`src/rtl/input_conditioner.sv`:
```
// input_conditioner: synchronize, debounce and qualify three active-low game keys
// Ports: clk/rst (async active-high); key_n[2:0] raw keys {left, jump, right};
// game_tick 60 Hz strobe consuming jump_req; move_left/move_right qualified moves;
// jump debounced jump level; jump_req latched press; any_input_level OR of keys.
module input_conditioner #(
  parameter int unsigned DEBOUNCE_CYCLES = 500000,
  parameter int unsigned CNT_W = 20
) (
  input  logic       clk,
  input  logic       rst,
  input  logic [2:0] key_n,
  input  logic       game_tick,
  output logic       move_left,
  output logic       move_right,
  output logic       jump,
  output logic       jump_req,
  output logic       any_input_level
);
  localparam logic [CNT_W-1:0] CMAX = CNT_W'(DEBOUNCE_CYCLES - 1);
  typedef enum logic {IDLE, PENDING} state_t;
  logic [2:0] sync1_q, sync2_q, d_q, d_d, s;
  logic [CNT_W-1:0] cnt_q [3];
  logic [CNT_W-1:0] cnt_d [3];
  logic jprev_q, rise;
  state_t state_q, state_d;
  assign s = ~sync2_q;
  assign rise = d_q[1] & ~jprev_q;
  always_comb begin
    d_d = d_q;
    for (int i = 0; i < 3; i++) begin
      cnt_d[i] = '0;
      if (s[i] != d_q[i]) begin
        if (cnt_q[i] == CMAX) d_d[i] = s[i];
        else cnt_d[i] = cnt_q[i] + 1'b1;
      end
    end
  end
  // A fresh rising edge wins over consumption so a press coinciding with the tick is not lost.
  always_comb begin
    state_d = rise ? PENDING : (game_tick ? IDLE : state_q);
  end
  always_ff @(posedge clk or posedge rst) begin
    if (rst) begin
      sync1_q <= '1;
      sync2_q <= '1;
      d_q <= '0;
      for (int i = 0; i < 3; i++) cnt_q[i] <= '0;
      jprev_q <= 1'b0;
      state_q <= IDLE;
    end else begin
      sync1_q <= key_n;
      sync2_q <= sync1_q;
      d_q <= d_d;
      for (int i = 0; i < 3; i++) cnt_q[i] <= cnt_d[i];
      jprev_q <= d_q[1];
      state_q <= state_d;
    end
  end
  assign move_left = d_q[2] & ~d_q[0];
  assign move_right = d_q[0] & ~d_q[2];
  assign jump = d_q[1];
  assign any_input_level = |d_q;
  assign jump_req = state_q == PENDING;
endmodule

```
`config.mk`:
```
export PLATFORM = ihp-sg13g2
export DESIGN_NAME = input_conditioner
export DESIGN_NICKNAME = d
export VERILOG_FILES = /design/src/rtl/input_conditioner.sv
export SDC_FILE = /design/constraint.sdc
export NUM_CORES = 1
export LEC_CHECK = 0
export BUFFER_PORTS_ARGS = -buffer_cell sg13g2_buf_2
export CAP_MARGIN = 20
export CORE_MARGIN = 35
export CORE_UTILIZATION = 45
export DETAILED_ROUTE_END_ITERATION = 10
export SLEW_MARGIN = 20
export SYNTH_ARGS = -nofsm -noshare
export SYNTH_HDL_FRONTEND = slang
export SYNTH_SLANG_ARGS = --single-unit
```
`constraint.sdc`:
```
create_clock -name clk -period 2.3 [get_ports clk]
set_input_delay 0.23 -clock clk [delete_from_list [all_inputs] [get_ports clk]]
set_output_delay 0.23 -clock clk [all_outputs]
set_load 0.02 [all_outputs]
```
==> results of run 1 <==
[critical path, cell delays in order (launching register included)]
cell,delay (ns)
dfrbpq_1,0.24
nand4_1,0.33
nor4_2,0.37
nand4_1,0.17
a221oi_1,0.16
[layout by cell type, fill, tap and decap left out, types with 2 or more instances in the layout]
master / n
and2_1: 2
nor4_2: 2
nand3_1: 19
nand2b_1: 3
nor3_1: 12
a21o_1: 2
xor2_1: 11
nand4_1: 17
nor2_1: 44
nor4_1: 6
or3_1: 18
xnor2_1: 27
a221oi_1: 9
inv_1: 29
nand2_1: 15
or4_1: 3
and3_1: 6
dfrbpq_1: 71
a21oi_1: 10
mux2_1: 5
nor2b_1: 8
buf_2: 10
and4_1: 5
dlygate4sd3_1: 2
buf_8: 16
o21ai_1: 19
buf_1: 17
[through the flow]
stage / hold WS (ns) / power, mW / util, % / area, sq um / setup slack (ns)
3_5_place_dp: 0.186 / 1.76 / 48.0 / 6430 / 0.900
5_1_grt: 0.00434 / 2.70 / 51.6 / 6900 / 0.747
3_3_place_gp: 0.185 / 1.76 / 48.0 / 6430 / 0.939
4_1_cts: 0.0155 / 2.64 / 51.6 / 6900 / 0.886
6_report: 0.0256 / 2.62 / 51.6 / 6900 / 0.889
2_1_floorplan: 0.184 / 1.74 / - / 6310 / 0.624
[state kept, by name, summed over array words and instances, names as in the netlist]
signal    count
jump_req      1
jprev_q       1
d_q           3
sync2_q       3
cnt_q        60
sync1_q       3
[how the worst max path moves through the flow]
stage	endpoint	slack (ns)	cells past startpoint
after CTS	cnt_q[16]$_DFF_PP0_	0.89	4
after detailed placement	cnt_q[16]$_DFF_PP0_	0.90	4
after floorplan	cnt_q[0]$_DFF_PP0_	0.62	1
final	cnt_q[16]$_DFF_PP0_	0.89	4
after global routing	cnt_q[16]$_DFF_PP0_	0.75	4
after global placement	cnt_q[16]$_DFF_PP0_	0.94	4
[kinds of logic after synthesis]
group	Yosys count	synth area share (%)
mux	5	1.44
buf+inv	31	3.28
simple gates	162	24.8
compound gates	40	6.64
xor+xnor	38	8.74
flops	71	55.1
[power groups by stage]
stage / registers [mW] / clock network [mW] / logic (mW)
3_3_place_gp: 1.71 / 0 / 0.0471
5_1_grt: 1.70 / 0.954 / 0.0543
6_report: 1.70 / 0.876 / 0.0482
2_1_floorplan: 1.71 / 0 / 0.0310
3_5_place_dp: 1.71 / 0 / 0.0473
4_1_cts: 1.70 / 0.898 / 0.0497
[repair_timing]
action,CTS,global route
resized for setup,0,0
hold endpoints to repair,2,0
hold buffers,2,0
[area by class of cell]
cell class / count / area, sq um
clock inverters: 9 / 49.0
multi-input cells: 245 / 2630
clock buffers: 17 / 392
flip-flops and latches: 71 / 3480
fillers: 737 / 6490
repair buffers: 29 / 247
inverters: 20 / 109
[per-layer routing]
metal / up-vias / GRT usage, % / part of all wire, %
Metal3: 21 / 5.80 / 44
Metal4: 0 / 0 / 0.89
Metal1: 1357 / - / -
Metal5: - / 0 / 0
Metal2: 1167 / 8.54 / 55
==> out/metrics.csv, run 1 <==
metric,value,unit
max-fanout violation count,1,
input/output buffers,10,
WP data arrival,1.60,ns
Final Max Slew Viols,0,
Worst Setup SP,cnt_q[0]$_DFF_PP0_,
n_diodes,0,
number of levels in the clock H-tree,4,
fin crit period,1.41,ns
Synth top area share,55.1,%
Clk pwr share,33.4,%
layout cell share with drive strength beyond 1,7.67,%
period utilisation layout,61.4,%
top post-synthesis cells by count,"71 x dfrbpq_1, 44 x nor2_1, 27 x xnor2_1, 20 x inv_1",
number of tapcells,0,
drc violations,0,
"Avg Cell Area, Syn",18.2,sq um
worst skew pair latency,0.34,ns
clock net sink count,71,
drt via density,6.51,
Sw Pwr,382,uW
crit path kind,reg -> reg,
skew final,0.00771,ns
logic gate share of total power,1.8,%
measured slew at the worst slew-check pin,0.446,ns
Routed Antenna Nets,0,
Worst Path Required,2.49,ns
register clock-pin slew on the reported worst setup and hold paths,0.03,ns
Final TNS setup,0,ns
area delta synth->final,9.34,%
MaxCap Viol Count,0,
Metal4 routed WL,79,microns
initial antenna violation count,0,
WHS Endpoint,sync1_q[2]$_DFF_PP1_,
failing checks,fanout limit,
Synth area leaders,"dfrbpq_1 55%, xnor2_1 6.2%, nor2_1 5.1%",
pin count of the biggest net entering global routing,17,
placed cells,363,
sequential area share after synthesis,55.1,%
Pwr per Cell Area,379,nW/um^2
Rel. slew slack,82.2,%
Yosys warning count,1,
FF-to-FF setup slack,0.89,ns
DP HPWL,6330,microns
vias in the first global route,2585,
site row count,30,
Max VDD drop,4190,uV
Hold Path Class,in -> reg,
status,finished with violations,
internal cell power,2.24,mW
gr usage total,3.51,%
Critical R2R Capture,cnt_q[16]$_DFF_PP0_,
Metal2 WL,4860,microns
Root Driver,buf_4,
TritonRoute pass-1 iters,4,
Post-Layout Cell Count,391,
RSZ-0062 raised after global routing,no,
core area,13400,sq um
first-pass GRT wire length,15000,microns
die height,188,microns
Mapped Cells,347,
Die W,188,microns
Setup-failing EPs final,0,
Post CTS Setup Buffer Count,0,
Post-Syn Area,6310,sq um
Metal3 wire length,3900,microns
final WL,8850,microns
R2R depth,4,
WHS Path Cells,2,
Placer Congestion,0.466,
WL/cell,22.6,microns
most common cell in the netlist,dfrbpq_1,
initial drt markers,128,
Hold Startpoint,key_n[2],
vias,2545,
Top Ports,11,
Crit. End Element,register,
Reg2Reg Launch Point,cnt_q[0]$_DFF_PP0_,
# nets final,390,
cell taking the most area after synthesis,dfrbpq_1,
TritonCTS clock tree,built,
worst-path maximum fanout,7,
Clock Tree Buf Depth,2,
Flop pwr share,64.7,%
Die Area,35500,sq um
starting density of the core,47.2,%
Pleak,438,nW
max frequency,0.708,GHz
kind of start point of the critical path,register,
grt total ovfl,0,
synthesized net count,353,
Num CTS Buffers,17,
Seq cells post-synth,71,
final hold viol count,0,
Synth cell types,28,
switch share,14.6,%
ys flop type,dfrbpq_1,
(Power assumes the default switching activity.)
==> inputs of run 2 (changes only) <==
--- a/config.mk
+++ b/config.mk
@@ -10,6 +10,7 @@
 export CORE_MARGIN = 35
 export CORE_UTILIZATION = 45
 export DETAILED_ROUTE_END_ITERATION = 10
+export PLACE_DENSITY = 0.66
 export SLEW_MARGIN = 20
 export SYNTH_ARGS = -nofsm -noshare
 export SYNTH_HDL_FRONTEND = slang
==> constraint.sdc (replaced) <==
create_clock -name clk -period 1.2 [get_ports clk]
set_input_delay 0.12 -clock clk [delete_from_list [all_inputs] [get_ports clk]]
set_output_delay 0.12 -clock clk [all_outputs]
set_load 0.02 [all_outputs]
==> run 2 against run 1 <==
The run still ends with fanout limit unresolved. Die area stayed put. Final cell count is 9.5% higher. Combinational power grew to 2.5 times the previous value. Clock skew is 0.0026 ns lower. Critical path depth is 1 higher. Largest cell class unchanged. Highest routed layer unchanged.
==> out/metrics.csv, run 2 (same netlist as run 1, synthesis figures left out) <==
metric,value,unit,change
Final TNS setup,0,ns,unchanged
register clock-pin slew on the reported worst setup and hold paths,0.03,ns,about the same
vias,2661,,+4.6%
site row count,30,,unchanged
WP data arrival,1.35,ns,-0.25 ns
Clk pwr share,33.1,%,-0.3 points
drc violations,0,,unchanged
first-pass GRT wire length,15700,microns,+4.7%
layout cell share with drive strength beyond 1,11.2,%,+3.5 points
Die Area,35500,sq um,unchanged
Root Driver,buf_4,,
switch share,14.5,%,-0.11 points
failing checks,fanout limit,,
Hold Path Class,in -> async,,
skew final,0.00511,ns,-0.00260 ns
max frequency,0.862,GHz,+22%
# nets final,427,,+9.5%
Worst Path Required,1.39,ns,-1.10 ns
Setup-failing EPs final,0,,unchanged
n_diodes,0,,unchanged
RSZ-0062 raised after global routing,yes,,
number of levels in the clock H-tree,4,,unchanged
final instance area,7270,sq um,+5.3%
internal cell power,4.31,mW,+93%
TritonCTS clock tree,built,,
initial antenna violation count,0,,unchanged
Num CTS Buffers,17,,unchanged
final WL,9600,microns,+8.5%
grt total ovfl,0,,unchanged
Crit. End Element,register,,
Pwr per Cell Area,693,nW/um^2,+83%
die height,188,microns,unchanged
TritonRoute pass-1 iters,4,,unchanged
Post-Layout Cell Count,428,,+9.5%
pin count of the biggest net entering global routing,17,,unchanged
gr usage total,3.70,%,+0.19 points
max-fanout violation count,1,,unchanged
"commonest non-fill, non-tap cell in the layout",dfrbpq_1,,
GR Layer Usage Metal3,5.94,%,+0.14 points
Final Max Slew Viols,0,,unchanged
worst skew pair latency,0.33,ns,about the same
Top Ports,11,,unchanged
Routed Antenna Nets,0,,unchanged
Clock Tree Buf Depth,2,,unchanged
WL/cell,22.4,microns,-0.91%
core area,13400,sq um,unchanged
Rel. slew slack,85.9,%,+3.7 points
Die W,188,microns,unchanged
Metal2 Usage GRT,9.20,%,+0.66 points
Sw Pwr,729,uW,+91%
starting density of the core,47.2,%,unchanged
crit path kind,reg -> reg,,
logic gate share of total power,2.4,%,+0.6 points
initial drt markers,95,,-26%
grt Metal4 use,0,%,unchanged
MaxCap Viol Count,0,,unchanged
Max VDD drop,7930,uV,+89%
placed cells,393,,+8.3%
final hold viol count,0,,unchanged
"Most flops, register",cnt_q,,
number of tapcells,0,,unchanged
utilization after layout,54.3,%,+2.7 points
input/output buffers,10,,unchanged
"commonest non-fill, non-tap cells in the layout","67 x dfrbpq_1, 44 x nor2_1, 39 x buf_1",,
measured slew at the worst slew-check pin,0.354,ns,-0.0922 ns
GR peak layer,Metal2,,
worst-path maximum fanout,8,,+1
status,finished with violations,,
clock net sink count,71,,unchanged
kind of start point of the critical path,register,,
Placer Congestion,0.469,,+0.56%
total power,5.04,mW,+92%
period utilisation layout,96.6,%,+35 points
fin crit period,1.16,ns,-0.252 ns
max FFs per register,60,,unchanged
vias in the first global route,2689,,+4.0%
DP HPWL,6950,microns,+9.8%
Placed Area,6690,sq um,+4.1%
Pleak,416,nW,-5.0%
area delta synth->final,15.1,%,
drt via density,6.22,,-4.5%
Flop pwr share,64.5,%,-0.2 points
## run 2: changes by cell type in the layout (fill, tap and decap cells not counted)
cell,before,now
buf_1,17,39
buf_2,10,18
buf_4,1,4
buf_8,16,18
dfrbpq_1,71,67
dfrbpq_2,0,4
dlygate4sd3_1,2,4
inv_1,29,28
inv_2,0,1
## run 2: power by group through the flow
stage | Clock [mW] | Combinational, mW | Sequential [mW]
floorplan | 0 | 0.0595 | 3.28
global placement | 0 | 0.114 | 3.28
detailed placement | 0 | 0.115 | 3.28
CTS | 1.71 | 0.124 | 3.24
global route | 1.81 | 0.136 | 3.24
finish | 1.67 | 0.122 | 3.25
## run 2: final timing paths
path	from	cells past startpoint	end	slack, ns
worst max-delay path	cnt_q[23]$_DFF_PP0_	5	cnt_q[35]$_DFF_PP0_	0.04
worst min-delay path	rst	2	cnt_q[37]$_DFF_PP0_	0.07
worst max register to register	cnt_q[23]$_DFF_PP0_	5	cnt_q[35]$_DFF_PP0_	0.04
worst min register to register	sync1_q[1]$_DFF_PP1_	0	sync2_q[1]$_DFF_PP1_	0.20
max in group asynchronous	rst	4	cnt_q[14]$_DFF_PP0_	0.81
min in group clk	sync1_q[1]$_DFF_PP1_	0	sync2_q[1]$_DFF_PP1_	0.20
## run 2: layout make-up
type / count / area (sq um)
Fill cell: 742 / 6120
Sequential cell: 71 / 3490
Clock inverter: 9 / 49.0
Clock buffer: 17 / 392
Timing Repair Buffer: 66 / 602
Inverter: 20 / 111
Multi-Input combinational cell: 245 / 2630
## run 2: metal layers
| layer | vias to the layer above | wire, microns |
|---|---|---|
| Metal5 | - | 0 |
| Metal4 | 0 | 166 |
| Metal3 | 38 | 4070 |
| Metal2 | 1188 | 5360 |
| Metal1 | 1435 | - |
## run 2: timing repair
action / 4_1_cts / 5_1_grt
gates cloned: 0 / 0
hold endpoints to repair: 4 / 0
pin swaps: 3 / 11
hold buffers: 4 / 0
gates resized for setup: 0 / 7
endpoints found under the setup margin: 9 / 16
setup buffers: 2 / 3
## run 2: worst max-delay path: stages (launching register included)
cell and delay (ns):
dfrbpq_2 0.19, nand4_1 0.19, or4_1 0.28, buf_8 0.11, or3_1 0.12, a221oi_1 0.12
## run 2: per-stage QoR
stage          worst slack (ns)  hold slack, ns
3_3_place_gp           -0.00376           0.185
3_5_place_dp            -0.0987           0.186
2_1_floorplan             0.102           0.171
5_1_grt                 -0.0266          0.0600
6_report                 0.0403          0.0661
4_1_cts                 0.00698          0.0685
==> inputs of run 3 (changes only) <==
--- a/config.mk
+++ b/config.mk
@@ -7,6 +7,7 @@
 export LEC_CHECK = 0
 export BUFFER_PORTS_ARGS = -buffer_cell sg13g2_buf_2
 export CAP_MARGIN = 20
+export CORE_ASPECT_RATIO = 0.9
 export CORE_MARGIN = 35
 export CORE_UTILIZATION = 45
 export DETAILED_ROUTE_END_ITERATION = 10
==> run 3 against run 2 <==
The run still ends with fanout limit unresolved. Final cell count shrank 0.47%. Clock power hardly changed. Hold slack worse by 0.017 ns. Critical path depth is 1 higher. Sequential share of layout area rose by 0.25 points. Via count down 0.64%. Register-to-register slack hardly changed. Cell area is 0.62% lower. Combinational power is essentially flat. Die area about the same. Non-clock buffer count down 2. Power is essentially flat. Largest power group unchanged.
==> out/metrics.csv, run 3 (same netlist as run 1, synthesis figures left out) <==
metric,value,unit,change
final hold viol count,0,,unchanged
register clock-pin slew on the reported worst setup and hold paths,0.03,ns,about the same
Pleak,410,nW,-1.5%
gr usage total,3.61,%,-0.093 points
Clock Tree Buf Depth,2,,unchanged
period utilisation layout,96.8,%,+0.17 points
Metal2 WL,4940,microns,-7.8%
core area,13200,sq um,-1.4%
grt total ovfl,0,,unchanged
logic gate share of total power,2.4,%,about the same
initial drt markers,105,,+11%
crit path kind,reg -> reg,,
Rel. slew slack,87.1,%,+1.2 points
internal cell power,4.30,mW,about the same
utilization after layout,54.7,%,+0.40 points
Critical R2R Capture,cnt_q[57]$_DFF_PP0_,,
Worst Path Required,1.41,ns,+0.02 ns
Num CTS Buffers,17,,unchanged
Flop pwr share,64.4,%,about the same
kind of start point of the critical path,register,,
Clk pwr share,33.2,%,about the same
fill cell count,703,,-5.3%
status,finished with violations,,
Reg2Reg Launch Point,cnt_q[40]$_DFF_PP0_,,
placed cells,393,,unchanged
Hold Path Class,in -> async,,
Register Area,3480,sq um,-0.10%
initial antenna violation count,0,,unchanged
skew final,0.00553,ns,+0.000412 ns
TritonRoute pass-1 iters,4,,unchanged
DP HPWL,6840,microns,-1.6%
starting density of the core,47.8,%,+0.65 points
vias,2644,,-0.64%
max frequency,0.861,GHz,-0.17%
die height,182,microns,-3.2%
site row count,28,,-6.7%
number of levels in the clock H-tree,4,,unchanged
final WL,9330,microns,-2.7%
total power,5.04,mW,about the same
Setup-failing EPs final,0,,unchanged
FF-to-FF setup slack,0.04,ns,about the same
final instance area,7220,sq um,-0.62%
Die Area,35500,sq um,about the same
max-fanout violation count,1,,unchanged
Top Ports,11,,unchanged
R2R depth,6,,+1
drt via density,6.21,,-0.17%
first-pass GRT wire length,15500,microns,-1.7%
n_diodes,0,,unchanged
MaxCap Viol Count,0,,unchanged
layout cell share with drive strength beyond 1,10.1,%,-1.1 points
pin count of the biggest net entering global routing,17,,unchanged
footprint of the multi-input gates,2640,sq um,+0.41%
area delta synth->final,14.4,%,
Placer Congestion,0.481,,+2.6%
input/output buffers,10,,unchanged
clock net sink count,71,,unchanged
Metal3 wire length,4300,microns,+5.5%
fin crit period,1.16,ns,+0.00203 ns
Top Layer Used,Metal4,,
WP data arrival,1.37,ns,+0.02 ns
# nets final,425,,-0.47%
Sw Pwr,733,uW,+0.47%
number of tapcells,0,,unchanged
max FFs per register,60,,unchanged
failing checks,fanout limit,,
"commonest non-fill, non-tap cells in the layout","69 x dfrbpq_1, 44 x nor2_1, 41 x buf_1",,
Max VDD drop,8300,uV,+4.7%
Pwr per Cell Area,697,nW/um^2,+0.62%
TritonCTS clock tree,built,,
switch share,14.6,%,+0.070 points
Final Max Slew Viols,0,,unchanged
Die W,195,microns,+3.4%
"Most flops, register",cnt_q,,
Routed Antenna Nets,0,,unchanged
Fin Hold WS,0.0488,ns,-0.0173 ns
worst skew pair latency,0.33,ns,about the same
worst-path maximum fanout,8,,unchanged
measured slew at the worst slew-check pin,0.324,ns,-0.0297 ns
Placed Area,6670,sq um,-0.30%
Post-Layout Cell Count,426,,-0.47%
Crit. End Element,register,,
vias in the first global route,2737,,+1.8%
Metal4 routed WL,97,microns,-42%
drc violations,0,,unchanged
Root Driver,buf_4,,
"commonest non-fill, non-tap cell in the layout",dfrbpq_1,,
WL/cell,21.9,microns,-2.3%
## run 3: stage by stage
step,TNS (ns),setup WS [ns]
2_1_floorplan,0,0.102
3_3_place_gp,0,0.0274
3_5_place_dp,0,0.00295
4_1_cts,0,0.0190
5_1_grt,-0.0259,-0.0259
6_report,0,0.0383
## run 3: worst max-delay path by stage
stage / slack (ns) / start / end
global route: -0.03 / cnt_q[40]$_DFF_PP0_ / cnt_q[57]$_DFF_PP0_
floorplan: 0.10 / cnt_q[1]$_DFF_PP0_ / cnt_q[16]$_DFF_PP0_
global placement: 0.03 / cnt_q[0]$_DFF_PP0_ / cnt_q[8]$_DFF_PP0_
detailed placement: 0.003 / cnt_q[3]$_DFF_PP0_ / cnt_q[16]$_DFF_PP0_
finish: 0.04 / cnt_q[40]$_DFF_PP0_ / cnt_q[57]$_DFF_PP0_
CTS: 0.02 / cnt_q[0]$_DFF_PP0_ / cnt_q[16]$_DFF_PP0_
## run 3: power by group through the flow
| stage | logic [mW] | registers, mW | clock network, mW |
|---|---|---|---|
| after floorplan | 0.0595 | 3.28 | 0 |
| after detailed placement | 0.114 | 3.27 | 0 |
| final | 0.120 | 3.24 | 1.67 |
| after global placement | 0.112 | 3.27 | 0 |
| after CTS | 0.122 | 3.24 | 1.70 |
| after global routing | 0.134 | 3.24 | 1.78 |
## run 3: critical path, stage by stage (launching register included)
cell and delay, ns:
dfrbpq_1 0.23, and4_2 0.23, nand4_1 0.15, buf_2 0.15, buf_1 0.08, o21ai_1 0.10, a21oi_1 0.09
## run 3: layout make-up
| class | instances | area share, % |
|---|---|---|
| clock inverters | 9 | 0.678 |
| clock buffers | 17 | 5.43 |
| multi-input cells | 245 | 36.5 |
| inverters | 20 | 1.53 |
| flip-flops and latches | 71 | 48.2 |
| repair buffers | 64 | 7.61 |
## run 3: repair_timing
action,CTS,global route
setup buffers,0,3
pin swaps,2,6
hold buffers,4,0
gates resized for setup,1,5
setup endpoints to repair,4,12
hold endpoints to repair,4,0
## run 3: per-layer routing
layer,up-vias,global-route usage (%)
Metal4,0,0
Metal1,1427,-
Metal3,26,6.15
Metal5,-,0
Metal2,1191,8.53
